File: src/rtl/alu_result_stage.sv
// -----------------------------------------------------------------------------
// alu_result_stage
//
// Registered result/flag stage that sits after the 8-bit add/subtract unit.
// Each accepted beat carries the adder result plus its operands and mode bit.
// The stage derives the {V,C,N,Z} flags and stores them with the result in a
// 2-entry in-order output buffer. It can also load the result into an
// accumulator that feeds back as the next x operand, and it keeps a sticky
// overflow flag.
//
// Ports:
//   clk         rising-edge clock
//   rst_n       asynchronous active-low reset
//   in_valid    upstream beat valid
//   in_ready    stage can accept a beat (registered, independent of out_ready)
//   in_x        x operand given to the adder
//   in_y        y operand given to the adder (before conditional inversion)
//   in_sub      adder mode: 0 add, 1 subtract
//   in_res      adder result
//   in_co       adder carry-out (borrow on subtract), passed through as C
//   in_acc_we   load in_res into the accumulator when the beat is accepted
//   clr_sticky  synchronous clear of sticky_v (an overflow in the same cycle wins)
//   out_valid   buffered result available
//   out_ready   downstream accepts the head entry
//   out_res     head result
//   out_flags   head flags {V,C,N,Z}
//   acc         accumulator value
//   sticky_v    set by any accepted beat whose V flag is 1
// -----------------------------------------------------------------------------
module alu_result_stage #(
    parameter int W     = 8,
    parameter int DEPTH = 2     // only 2 is supported
) (
    input  logic         clk,
    input  logic         rst_n,
    input  logic         in_valid,
    output logic         in_ready,
    input  logic [W-1:0] in_x,
    input  logic [W-1:0] in_y,
    input  logic         in_sub,
    input  logic [W-1:0] in_res,
    input  logic         in_co,
    input  logic         in_acc_we,
    input  logic         clr_sticky,
    output logic         out_valid,
    input  logic         out_ready,
    output logic [W-1:0] out_res,
    output logic [3:0]   out_flags,
    output logic [W-1:0] acc,
    output logic         sticky_v
);

    localparam int EW = W + 4;  // {V,C,N,Z,result}

    logic [1:0]    count_q, count_d;
    logic          wr_ptr_q, rd_ptr_q;
    logic          in_ready_q;
    logic [W-1:0]  acc_q;
    logic          sticky_q, sticky_d;

    logic          push, pop;
    logic          flag_z, flag_n, flag_c, flag_v;
    logic [EW-1:0] new_entry;
    logic [EW-1:0] head_entry;

    assign push = in_valid && in_ready_q;
    assign pop  = (count_q != 2'd0) && out_ready;

    // Flags are derived from the operand and result sign bits. On subtract,
    // the adder sees ~y, so overflow needs the operand signs to differ.
    assign flag_z = (in_res == '0);
    assign flag_n = in_res[W-1];
    assign flag_c = in_co;
    assign flag_v = in_sub ? ((in_x[W-1] != in_y[W-1]) && (in_res[W-1] != in_x[W-1]))
                           : ((in_x[W-1] == in_y[W-1]) && (in_res[W-1] != in_x[W-1]));

    assign new_entry = {flag_v, flag_c, flag_n, flag_z, in_res};

    // The buffer never holds more than 2 entries, because push is blocked when full.
    assign count_d  = count_q + {1'b0, push} - {1'b0, pop};
    // Overflow in the same cycle takes priority over the clear.
    assign sticky_d = (sticky_q && !clr_sticky) || (push && flag_v);

    // Buffer storage: one register per slot, written when the write pointer
    // selects it.
    genvar gi;
    generate
        for (gi = 0; gi < 2; gi++) begin : gen_entry
            logic [EW-1:0] entry_q;

            always_ff @(posedge clk or negedge rst_n) begin
                if (!rst_n) begin
                    entry_q <= '0;
                end else if (push && (wr_ptr_q == 1'(gi))) begin
                    entry_q <= new_entry;
                end
            end
        end
    endgenerate

    assign head_entry = rd_ptr_q ? gen_entry[1].entry_q : gen_entry[0].entry_q;

    always_ff @(posedge clk or negedge rst_n) begin
        if (!rst_n) begin
            count_q    <= 2'd0;
            wr_ptr_q   <= 1'b0;
            rd_ptr_q   <= 1'b0;
            in_ready_q <= 1'b0;     // goes high on the first edge after release
            acc_q      <= '0;
            sticky_q   <= 1'b0;
        end else begin
            count_q    <= count_d;
            wr_ptr_q   <= wr_ptr_q ^ push;
            rd_ptr_q   <= rd_ptr_q ^ pop;
            // Ready is taken from the next count, so there is no
            // combinational path from out_ready to in_ready.
            in_ready_q <= (count_d < 2'(DEPTH));
            sticky_q   <= sticky_d;
            // The accumulator follows accepted beats even when the output
            // side is stalled.
            if (push && in_acc_we) begin
                acc_q <= in_res;
            end
        end
    end

    assign in_ready  = in_ready_q;
    assign out_valid = (count_q != 2'd0);
    assign out_res   = head_entry[W-1:0];
    assign out_flags = head_entry[EW-1:W];
    assign acc       = acc_q;
    assign sticky_v  = sticky_q;

endmodule

File: config.mk
export PLATFORM = asap7
export DESIGN_NAME = alu_result_stage
export DESIGN_NICKNAME = d
export VERILOG_FILES = /design/src/rtl/alu_result_stage.sv
export SDC_FILE = /design/constraint.sdc
export NUM_CORES = 1
export LEC_CHECK = 0
export BUFFER_PORTS_ARGS = -buffer_cell BUFx2_ASAP7_75t_R
export CORE_MARGIN = 1
export CORE_UTILIZATION = 40
export CORNER = WC
export CTS_BUF_LIST = BUFx4_ASAP7_75t_R BUFx8_ASAP7_75t_R
export CTS_CLUSTER_SIZE = 40
export DETAILED_ROUTE_END_ITERATION = 7
export PLACE_DENSITY = 0.78
export SLEW_MARGIN = 20
export SYNTH_ARGS = -nofsm -noshare
export SYNTH_HDL_FRONTEND = slang
export SYNTH_SLANG_ARGS = --single-unit
File: constraint.sdc
# times in ps, capacitances in fF
create_clock -name clk -period 285 [get_ports clk]
set_input_delay 57 -clock clk [delete_from_list [all_inputs] [get_ports clk]]
set_output_delay 57 -clock clk [all_outputs]
set_load 0.5 [all_outputs]
Word-level counts from Yosys, hierarchy flattened
Cells that the tools add are included.

operators by class
  muxes and demuxes = 2
  reductions and logical operators = 13
  add/subtract/negate cells = 2
  bitwise operators = 3
  magnitude comparators = 1
  eq/ne operators = 3

operators with widths
  cell                                               count
  12-bit two-way mux                                 1
  1-bit logical AND                                  9
  8-bit zero test                                    1
  2-bit by 1-bit adder with 2-bit output             1
  2-bit less-than comparator, second input constant  1
  1-bit inequality test                              2
  2-bit nonzero test                                 1
  2-bit by 1-bit subtractor with 2-bit output        1
  1-bit XOR                                          2
  1-bit == test                                      1
  1-bit zero test                                    1
  1-bit logical OR                                   1
  1-bit two-way mux                                  1
  1-bit NOT                                          1

storage, ports and cells
  word-level logic and storage cells = 32
  register bits = 38

Logic depth before layout (Yosys ltp)
Gate-level depths: netlist of run 1.

  depth after elaboration = 5
  gate-level depth with buffers = 6

Worst setup path after synthesis of run 1
No wires, ideal clock.

  path type = register to output
  start point = reg rd_ptr_q
  end point = out out_res[7]
  stages on the path, launching flop included = 6
  buffers on the path = 3
  arrival time = 259.3 ps
  setup slack = -31.3 ps
  path through = DFFASRHQNx1 > BUFx2 > BUFx2 > NAND2x1 > OA21x2 > BUFx2

on the way
  cells in the longest elaborated chain, start to end = 1

RTL lines
  element                   line  text
  start: declaration        56    logic wr_ptr_q, rd_ptr_q;
  start signal: assignment  114   rd_ptr_q <= rd_ptr_q ^ pop;
  12-bit two-way mux        101   assign head_entry = rd_ptr_q ? gen_entry[1].entry_q : gen_entry[0].entry_q;
  end: declaration          47    output logic [W-1:0] out_res,

Every way passes these cells.

Worst setup path in the final report of run 1
  start point = reg rd_ptr_q
  end point = out out_flags[0]

on the way
  cells in the longest elaborated chain, start to end = 1

RTL lines
  element             line  text
  12-bit two-way mux  101
  end: declaration    48    output logic [3:0] out_flags,

Every way passes these cells.

==> results of run 1 <==
## timing repair
action / in CTS / in global routing
gates resized for setup: 52 / 22
pin swaps: 4 / 4
cloned: 3 / 1
hold buffers: 2 / 0
hold endpoints to repair: 14 / 0
endpoints found under the setup margin: 45 / 57
setup buffers: 15 / 2
## routing by layer
layer | wire, um | vias up | track usage, % | share of wire, %
M7 | 0 | - | 0 | 0
M6 | 0 | 0 | 0 | 0
M4 | 57 | 22 | 2.72 | 10
M1 | - | 766 | - | -
M2 | 195 | 1130 | 14.5 | 34
M3 | 294 | 113 | 13.7 | 52
M5 | 19 | 0 | 2.79 | 3.4
## kinds of logic (layout without fill, tap and decap cells)
logic type | after synthesis | count (layout) | share of synthesized area (%)
AO/OA/AOI/OAI | 48 | 48 | 19.0
XOR/XNOR | 4 | 4 | 2.43
buffers and inverters | 35 | 119 | 7.80
flip-flops | 36 | 36 | 51.8
other | 1 | 36 | 0.166
AND/OR/NAND/NOR | 56 | 56 | 18.8
## area by class of cell
| cell class | count | area [um2] | share of cell area (%) |
|---|---|---|---|
| tie cells | 36 | 1.57 | 4.00 |
| flip-flops and latches | 36 | 13.6 | 34.7 |
| clock buffers | 5 | 0.510 | 1.30 |
| multi-input cells | 108 | 12.2 | 31.1 |
| inverters | 26 | 1.20 | 3.04 |
| clock inverters | 3 | 0.219 | 0.556 |
| repair buffers | 84 | 8.19 | 20.8 |
| repair inverters | 1 | 0.0437 | 0.111 |
| well taps | 58 | 1.69 | 4.30 |
## worst min path at each step
stage	startpoint	to	slack (ps)	cells past startpoint
after global placement	clr_sticky	sticky_v	72	2
after floorplan	rst_n	acc[0]	29	0
final	rst_n	acc[0]	3	2
after CTS	rst_n	acc[0]	2	2
after detailed placement	clr_sticky	sticky_v	72	2
after global routing	rst_n	acc[0]	2	2
## layout by cell type, fill, tap and decap left out
cell type and n:
BUFx12f 5, NAND2x2 5, NOR2x1 2, AOI221x1 1, AO21x2 1, NOR2x2 9
XNOR2x2 3, INVx2 2, AO221x1 1, OA21x2 17, INVx1 24, NAND2x1 21
DFFASRHQNx1 36, OR2x2 1, TIEHIx1 36, BUFx4 5, AOI21x1 2, AND2x2 1
AND2x4 10, BUFx3 12, XOR2x2 1, OR3x1 2, OR3x2 1, OAI21x1 9
OR4x1 1, INVx3 4, BUFx6f 13, BUFx2 54, AND3x4 2, OAI22x1 1
AO21x1 16, OR5x1 1
## cell usage after synthesis
cell         number
AO21x1           16
XNOR2x2           3
AND3x1            2
TIEHIx1           1
INVx2             2
BUFx6f            2
OR4x1             1
OR3x1             3
AO21x2            1
OAI21x1           9
INVx1            23
BUFx2             5
BUFx5             1
AND2x2           11
XOR2x2            1
OAI22x1           1
INVx3             1
AOI221x1          1
NOR2x1           11
OA21x2           17
BUFx3             1
OR5x1             1
AOI21x1           2
DFFASRHQNx1      36
NAND2x1          26
AO221x1           1
OR2x2             1
## where the power goes
group / total (mW) / internal (mW) / switching (mW) / leakage (nW)
combinational: 0.388 / 0.234 / 0.154 / 321
clock: 0.0689 / 0.0283 / 0.0406 / 11.4
sequential: 0.223 / 0.189 / 0.0344 / 84.3
## registers in the layout (all words and copies together) (netlist names)
register,flops
gen_entry.entry_q,22
acc,8
count_q,2
in_ready,1
rd_ptr_q,1
sticky_v,1
wr_ptr_q,1
## metrics by stage
stage,setup TNS [ps],cells
floorplan,-293,215
global placement,-173,326
detailed placement,-249,326
CTS,-1903,354
global route,-2424,357
finish,-1937,357
## critical path, stage by stage (launching register included)
cell         delay, ps
DFFASRHQNx1         96
BUFx6f              50
NAND2x1             24
OA21x2              35
BUFx2               26
==> metrics, run 1 <==
Data required, critical path approximately 230 ps; WS Path Type reg2out; Routed Wire Length 566 um; leakage power between 400 and 500 nW; Area growth, synth to finish 49.3%; final instance area between 30 and 40 um2; final setup margin -86.7 ps; full die area 102 um2; Initial DRC Count 17; hold slack 2.90 ps; Period Utilization, post-route 130%; Ports between 50 and 60; Crit Path Max Fanout 23; VDD IR max slightly above 4000 uV; post-synthesis instance area ~26 um2; Placed Area 33.7 um2; die width just over 10 um; Slew Limit Fails 0; CTS tree built; Die Span Y a little over 10 um; Synth area leader DFFASRHQNx1; Initial Utilization 41.8%; crit path capture type output pin; vias in the first global route 1,934; Critical Path AT between 300 and 400 ps; Core Util, Final between 60 and 70%; core box area between 60 and 70 um2; DP HPWL between 300 and 400 um; Worst-path clk slew 36 ps; Yosys cell types 27; number of diodes 0; # setup viols final 54; Mapped Cells 180; CP startpoint kind register; HP Class in2async; Total Power roughly 0.68 mW; beginning of the critical path rd_ptr_q; worst skew pair latency ~79 ps; min cycle time layout 372 ps; Seq/Total Area, Yosys 51.8%; wire per inst 1.59 um; FP Rows 29; average size of a mapped cell roughly 0.15 um2; clk buf depth 2; H-tree depth 2; via/cell ratio roughly 5.7; RSZ-0062 raised after global routing yes; MaxCap Viol Count 0; setup slack, reg-to-reg -44 ps; Routed Antenna Nets 0; share of layout cells above drive strength 1 about half; post-synth top area share 51.8%; RR Endpoint gen_entry[0].entry_q[8]; cell count of the worst reg-to-reg path 6; failing checks negative setup slack; outcome finished, violations left; synthesized flop and latch total 36; root buffer cell BUFx4; PortBufs 40; Setup WS pre-CTS -33.1 ps; final net count 330; fill cell count 309; TritonCTS Buffers 5; drc violations 0; Fmax approximately 2700 MHz; GR Overflow Total 0; largest net degree at the start of global routing 24; Sink Count 36; Slew @ Worst Pin about 100 ps; Synthesis Warnings 1; Initial DRT Pass Iterations 3; clk_skew about 4 ps; PD cells about 17,000 nW/um2; synth top area cells DFFASRHQNx1 (52%), NAND2x1 (8.6%), OA21x2 (6.6%), AO21x1 (5.3%), OAI21x1 (4.0%); Rel. slew slack 67.3%; GRT Total Usage about 6.9%; RR Startpoint in_ready; first-pass GRT wire length just under 900 um; final hold viol count 0; routed vias approximately 2,000; Setup crit end out_flags[0]; Routability Congestion about 0.5
No activity file was read; power rests on OpenSTA's default activity.
==> run 2: changes to the inputs <==
--- a/config.mk
+++ b/config.mk
@@ -5,6 +5,7 @@
 export SDC_FILE = /design/constraint.sdc
 export NUM_CORES = 1
 export LEC_CHECK = 0
+export ABC_AREA = 1
 export BUFFER_PORTS_ARGS = -buffer_cell BUFx2_ASAP7_75t_R
 export CORE_MARGIN = 1
 export CORE_UTILIZATION = 40
==> constraint.sdc (replaced) <==
# times in ps, capacitances in fF
create_clock -name clk -period 285 [get_ports clk]
set_input_delay 28.5 -clock clk [delete_from_list [all_inputs] [get_ports clk]]
set_output_delay 28.5 -clock clk [all_outputs]
set_load 0.5 [all_outputs]
==> run 2 against run 1 <==
- the run still ends with negative setup slack unresolved
- fmax is 7.4% higher
- final area decreased by 0.85%
- sequential power increased by 16%
- worst setup slack better by 26 ps
- routed wire length down 8.5%
- critical endpoint is now out_flags[1]
- largest cell class unchanged
==> metrics, run 2 <==
Top Family by Delay on Critical Path flip-flops (unchanged); fill cell count 337 (was 309); worst skew pair latency 78 ps (was 79 ps); PortBufs 40 (unchanged); Internal 0.477 mW (was 0.451 mW); post-synth top area share 50.3% (was 51.8%); post-synthesis instance area 27.1 um2 (was 26.3 um2); Comb pwr share 55.4% (was 57.1%); Critical Path AT 318 ps (was 315 ps); Multi-input gate area 12.6 um2 (was 12.2 um2); final net count 325 (was 330); M3 routed WL 271 um (was 294 um); Initial Utilization 41.1% (was 41.8%); Routability Congestion 0.529 (was 0.493); Core Util, Final 59.0% (was 62.4%); synth top area cells DFFASRHQNx1 (50%), NOR2x1 (11%), AO21x1 (6.5%), AOI21x1 (6.5%), AO21x2 (3.4%) (was DFFASRHQNx1 (52%), NAND2x1 (8.6%), OA21x2 (6.6%), AO21x1 (5.3%), OAI21x1 (4.0%)); Initial DRC Count 54 (was 17); PD cells 18,700 nW/um2 (was 17,300 nW/um2); Initial DRT Pass Iterations 3 (unchanged); VDD IR max 4350 uV (was 4030 uV); Worst-path clk slew 31 ps (was 36 ps); commonest non-fill, non-tap cell in the layout BUFx2 (unchanged); Routed Antenna Nets 0 (unchanged); Yosys cell types 27 (unchanged); Seq/Total Area, Yosys 50.3% (was 51.8%); Slew Limit Fails 0 (unchanged); part of the power in registers 35.3% (was 32.8%); final instance area 39.0 um2 (was 39.3 um2); largest net degree at the start of global routing 37 (was 24); Die Span Y 10.2 um (was 10.1 um); Slew @ Worst Pin 82.2 ps (was 105 ps); Mapped Cells 176 (was 180); Data required, critical path 257 ps (was 228 ps); GRT Total Usage 6.38% (was 6.89%); final hold viol count 0 (unchanged); Post-synth ARST share 100% (unchanged); CTS tree built (unchanged); GRT M3 Usage 12.9% (was 13.7%); Sink Count 36 (unchanged); CP peak stage delay 110 ps (was 96 ps); clk_skew 4.35 ps (was 4.10 ps); wire per inst 1.47 um (was 1.59 um); clk buf depth 2 (unchanged); hold slack 4.77 ps (was 2.90 ps); busiest grt layer M3 (was M2); max reg flops 22 (unchanged); failing checks negative setup slack (unchanged); GR Overflow Total 0 (unchanged); die width 10.2 um (was 10.1 um); most frequent cells after synthesis DFFASRHQNx1 (36), NOR2x1 (33), AO21x1 (20) (was DFFASRHQNx1 (36), NAND2x1 (26), INVx1 (23)); HP Class in2reg (was in2async); WP buf/inv 2 (unchanged); Synth area leader DFFASRHQNx1 (unchanged); MaxCap Viol Count 0 (unchanged); min cycle time layout 346 ps (was 372 ps); vias in the first global route 1,886 (was 1,934); Largest Register gen_entry.entry_q (unchanged); switching share of power 34.6% (was 33.6%); WL M4 45 um (was 57 um); average size of a mapped cell 0.154 um2 (was 0.146 um2); clock network fraction of total power 9.2% (was 10.1%); P_sw 0.252 mW (was 0.229 mW); Crit Path Max Fanout 4 (was 23); crit path capture type output pin (unchanged); Total Power 0.729 mW (was 0.680 mW); Area growth, synth to finish 43.8% (was 49.3%); DP HPWL 362 um (was 383 um); most frequent cells in the layout BUFx2 (48), DFFASRHQNx1 (36), TIEHIx1 (36) (was BUFx2 (54), DFFASRHQNx1 (36), TIEHIx1 (36)); share of layout cells above drive strength 1 47.8% (was 48.8%); via/cell ratio 5.56 (was 5.69); Rel. slew slack 74.3% (was 67.3%); first-pass GRT wire length 829 um (was 877 um); CP max-delay cell DFFASRHQNx1 (unchanged); CP startpoint kind register (unchanged); WS Path Type reg2out (unchanged); wl on M2 172 um (was 195 um); final setup margin -61.1 ps (was -86.7 ps); outcome finished, violations left (unchanged); register area 13.6 um2 (unchanged); leakage power 404 nW (was 417 nW); core box area 66.0 um2 (was 63.0 um2); M2 GRT Util 12.8% (was 14.5%); # setup viols final 46 (was 54); H-tree depth 2 (unchanged); full die area 105 um2 (was 102 um2); root buffer cell BUFx4 (unchanged); Ports 55 (unchanged); critical-path cell list BUFx3 -> AND2x4 -> AOI21x1 -> BUFx3 (was BUFx6f -> NAND2x1 -> OA21x2 -> BUFx2); synthesized flop and latch total 36 (unchanged); Routed Wire Length 518 um (was 566 um); Fmax 2890 MHz (was 2690 MHz); Period Utilization, post-route 121% (was 130%); Placed Area 34.5 um2 (was 33.7 um2); RSZ-0062 raised after global routing yes (unchanged); Setup WS pre-CTS -26.7 ps (was -33.1 ps); Synthesis Warnings 1 (unchanged); most common cell in the netlist DFFASRHQNx1 (unchanged); TritonCTS Buffers 5 (unchanged); Main synth FF type DFFASRHQNx1 (unchanged); FP Rows 30 (was 29); Worst path most repeated cell BUFx3; routed vias 1,963 (was 2,031); drc violations 0 (unchanged); number of diodes 0 (unchanged); M4 global-route usage 2.40% (was 2.72%)
[run 2: cell type report]
type | count | area share, %
Clock inverter | 1 | 0.150
Timing Repair Buffer | 83 | 20.1
Multi-Input combinational cell | 113 | 32.3
Sequential cell | 36 | 35.0
Inverter | 18 | 2.28
Tie cell | 36 | 4.04
Clock buffer | 6 | 1.57
Tap cell | 60 | 4.49
[run 2: final timing paths]
path | slack (ps) | cells after the start | start | endpoint
max reg2reg | -36 | 6 | in_ready | gen_entry[1].entry_q[3]
min | 5 | 3 | in_co | gen_entry[0].entry_q[10]
max | -61 | 4 | rd_ptr_q | out_flags[1]
min reg2reg | 102 | 3 | gen_entry[0].entry_q[11] | gen_entry[0].entry_q[11]
max in group asynchronous | 144 | 6 | rst_n | gen_entry[0].entry_q[1]
min in group asynchronous | 16 | 4 | rst_n | acc[7]
[run 2: per-layer routing]
metal / vias up / part of all wire (%)
M4: 28 / 8.7
M3: 93 / 52
M5: 0 / 5.4
M6: 0 / 0
M1: 752 / -
M7: - / 0
M2: 1090 / 33
[run 2: repair_timing]
action                                  4_1_cts  5_1_grt
setup buffers                                 5        1
endpoints found under the setup margin       30       47
gates cloned                                  1        1
pin swaps                                    11       15
hold endpoints to repair                     53        8
hold buffers                                 12        2
gates resized for setup                      24       28
[run 2: power groups by stage]
stage / sequential (mW) / clock (mW) / combinational [mW]
2_1_floorplan: 0.255 / 0 / 0.243
3_3_place_gp: 0.255 / 0 / 0.336
3_5_place_dp: 0.256 / 0 / 0.341
4_1_cts: 0.253 / 0.0680 / 0.377
5_1_grt: 0.262 / 0.0710 / 0.426
6_report: 0.258 / 0.0672 / 0.404
[run 2: cells by family (layout without fill, tap and decap cells)]
group           count (synthesis)  after routing  share of synthesized area (%)
simple gates                   58             58                           20.8
compound gates                 50             50                           18.8
flops                          36             36                           50.3
buf+inv                        26            108                           6.88
xor+xnor                        5              5                           3.06
other cells                     1             36                          0.161
[run 2: tightest hold or removal path, cell delays in order]
cell    delay, ps
BUFx2          24
BUFx2          28
AO21x1         29
[run 2: metrics by stage]
step,TNS (ps),std cells
2_1_floorplan,-240,211
3_3_place_gp,-247,323
3_5_place_dp,-319,323
4_1_cts,-1331,348
5_1_grt,-1788,353
6_report,-1338,353
==> run 3: changes to the inputs <==
--- a/config.mk
+++ b/config.mk
@@ -18,3 +18,4 @@
 export SYNTH_ARGS = -nofsm -noshare
 export SYNTH_HDL_FRONTEND = slang
 export SYNTH_SLANG_ARGS = --single-unit
+export TNS_END_PERCENT = 20
==> run 3 against run 2 <==
- core utilization is 4.0 points lower
- power is 8.9% lower
- global-route usage is 0.23 points lower
- largest cell class unchanged
- the flow still finishes with violations (negative setup slack)
==> metrics, run 3 (synthesis results as in run 2) <==
outcome finished, violations left (unchanged); failing checks negative setup slack (unchanged); final setup margin -60.7 ps (was -61.1 ps); clk_skew 4.81 ps (was 4.35 ps); CTS tree built (unchanged); vias in the first global route 1,753 (was 1,886); Routed Wire Length 489 um (was 518 um); PortBufs 40 (unchanged); Slew Limit Fails 0 (unchanged); RSZ-0062 raised after global routing yes (unchanged); M4 global-route usage 2.16% (was 2.40%); Period Utilization, post-route 121% (about the same); Final Instance Count excl. Fillers 340 (was 353); Top Family by Delay on Critical Path flip-flops (unchanged); worst skew pair latency 79 ps (was 78 ps); routed vias 1,854 (was 1,963); post-CTS setup buffer count 0 (was 5); Data required, critical path 257 ps (about the same); core box area 66.0 um2 (unchanged); FP Rows 30 (unchanged); crit path capture type output pin (unchanged); final hold viol count 0 (unchanged); Rel. slew slack 71.9% (was 74.3%); commonest non-fill, non-tap cell in the layout BUFx2 (unchanged); Largest Register gen_entry.entry_q (unchanged); GRT Total Usage 6.15% (was 6.38%); Routability Congestion 0.510 (was 0.529); Ports 55 (unchanged); critical-path cell list BUFx6f -> AND2x2 -> AOI21x1 -> BUFx2 (was BUFx3 -> AND2x4 -> AOI21x1 -> BUFx3); Sink Count 36 (unchanged); clk buf depth 2 (unchanged); via/cell ratio 5.45 (was 5.56); VDD IR max 3880 uV (was 4350 uV); Critical Path AT 317 ps (was 318 ps); WP buf/inv 2 (unchanged); GRT M3 Usage 11.9% (was 12.9%); hold slack 4.80 ps (was 4.77 ps); full die area 105 um2 (unchanged); first-pass GRT wire length 787 um (was 829 um); busiest grt layer M2 (was M3); Fmax 2890 MHz (about the same); number of diodes 0 (unchanged); MaxCap Viol Count 0 (unchanged); share of layout cells above drive strength 1 40.0% (was 47.8%); Core Util, Final 55.0% (was 59.0%); TritonCTS Buffers 5 (unchanged); HP Class in2reg (unchanged); WS Path Type reg2out (unchanged); setup TNS -1055 ps (was -1338 ps); die width 10.2 um (unchanged); CP peak stage delay 102 ps (was 110 ps); Total Power 0.664 mW (was 0.729 mW); # setup viols final 44 (was 46); root buffer cell BUFx4 (unchanged); Initial DRT Pass Iterations 2 (was 3); Slew @ Worst Pin 89.9 ps (was 82.2 ps); fill cell count 347 (was 337); Routed Antenna Nets 0 (unchanged); M2 GRT Util 12.9% (was 12.8%); Die Span Y 10.2 um (unchanged); most frequent cells in the layout BUFx2 (53), DFFASRHQNx1 (36), TIEHIx1 (36) (was BUFx2 (48), DFFASRHQNx1 (36), TIEHIx1 (36)); max reg flops 22 (unchanged); drc violations 0 (unchanged); leakage power 336 nW (was 404 nW); DP HPWL 332 um (was 362 um); final net count 311 (was 325); Initial Utilization 41.1% (unchanged); H-tree depth 2 (unchanged); Worst-path clk slew 32 ps (was 31 ps); Area growth, synth to finish 34.0% (was 43.8%); Placed Cells 316 (was 323); PD cells 18,300 nW/um2 (was 18,700 nW/um2); CP startpoint kind register (unchanged); CP max-delay cell DFFASRHQNx1 (unchanged); GR Overflow Total 0 (unchanged); largest net degree at the start of global routing 37 (unchanged); wire per inst 1.44 um (was 1.47 um); Initial DRC Count 32 (was 54); min cycle time layout 346 ps (about the same); Crit Path Max Fanout 13 (was 4)
==> run 3: routing by layer <==
layer | wire, um | vias up | part of all wire [%]
M5 | 32 | 0 | 6.5
M1 | - | 725 | -
M3 | 244 | 95 | 50
M2 | 167 | 1003 | 34
M6 | 0 | 0 | 0
M7 | 0 | - | 0
M4 | 45 | 31 | 9.2
==> run 3: area by class of cell <==
type                    count  area, um2  share of cell area, %
flip-flops and latches     36       13.6                   37.6
multi-input cells         113       11.7                   32.1
repair buffers             69       5.99                   16.5
well taps                  60       1.75                   4.82
tie cells                  36       1.57                   4.33
inverters                  18      0.889                   2.45
clock buffers               6      0.685                   1.89
clock inverters             2      0.117                  0.321
==> run 3: final timing paths <==
kind / from / endpoint / slack [ps] / depth (start not counted)
setup / recovery: rd_ptr_q / out_flags[1] / -61 / 4
hold / removal: in_co / gen_entry[0].entry_q[10] / 5 / 3
setup reg to reg: in_ready / gen_entry[0].entry_q[8] / -33 / 5
hold reg to reg: gen_entry[0].entry_q[11] / gen_entry[0].entry_q[11] / 102 / 3
max in group asynchronous: rst_n / count_q[1] / 161 / 6
min in group asynchronous: rst_n / acc[1] / 9 / 4
==> run 3: where the power goes <==
| part | total (mW) | internal [mW] | switching [mW] |
|---|---|---|---|
| combinational | 0.341 | 0.194 | 0.147 |
| sequential | 0.250 | 0.204 | 0.0458 |
| clock | 0.0736 | 0.0354 | 0.0382 |
| total | 0.664 | 0.433 | 0.231 |
==> run 3: stage by stage <==
stage	worst slack [ps]	area, um2
after floorplan	-19.8	28.6
after global placement	-25.3	33.7
after detailed placement	-27.9	33.7
after CTS	-64.2	35.7
after global routing	-72.4	36.3
final	-60.7	36.3
==> run 3: repair_timing <==
item                       in CTS  in global routing
pin swaps                       8                  1
resized for setup               6                  4
hold buffers                   12                  2
setup endpoints to repair      46                 48
hold endpoints to repair       63                  4
==> run 3: worst register-to-register path: cells and delay by family (launching register included) <==
family / cells / stage delay [ps]
AND/OR/NAND/NOR: 2 / 110
flip-flops: 1 / 106
AO/OA/AOI/OAI: 1 / 23
buffers and inverters: 2 / 50
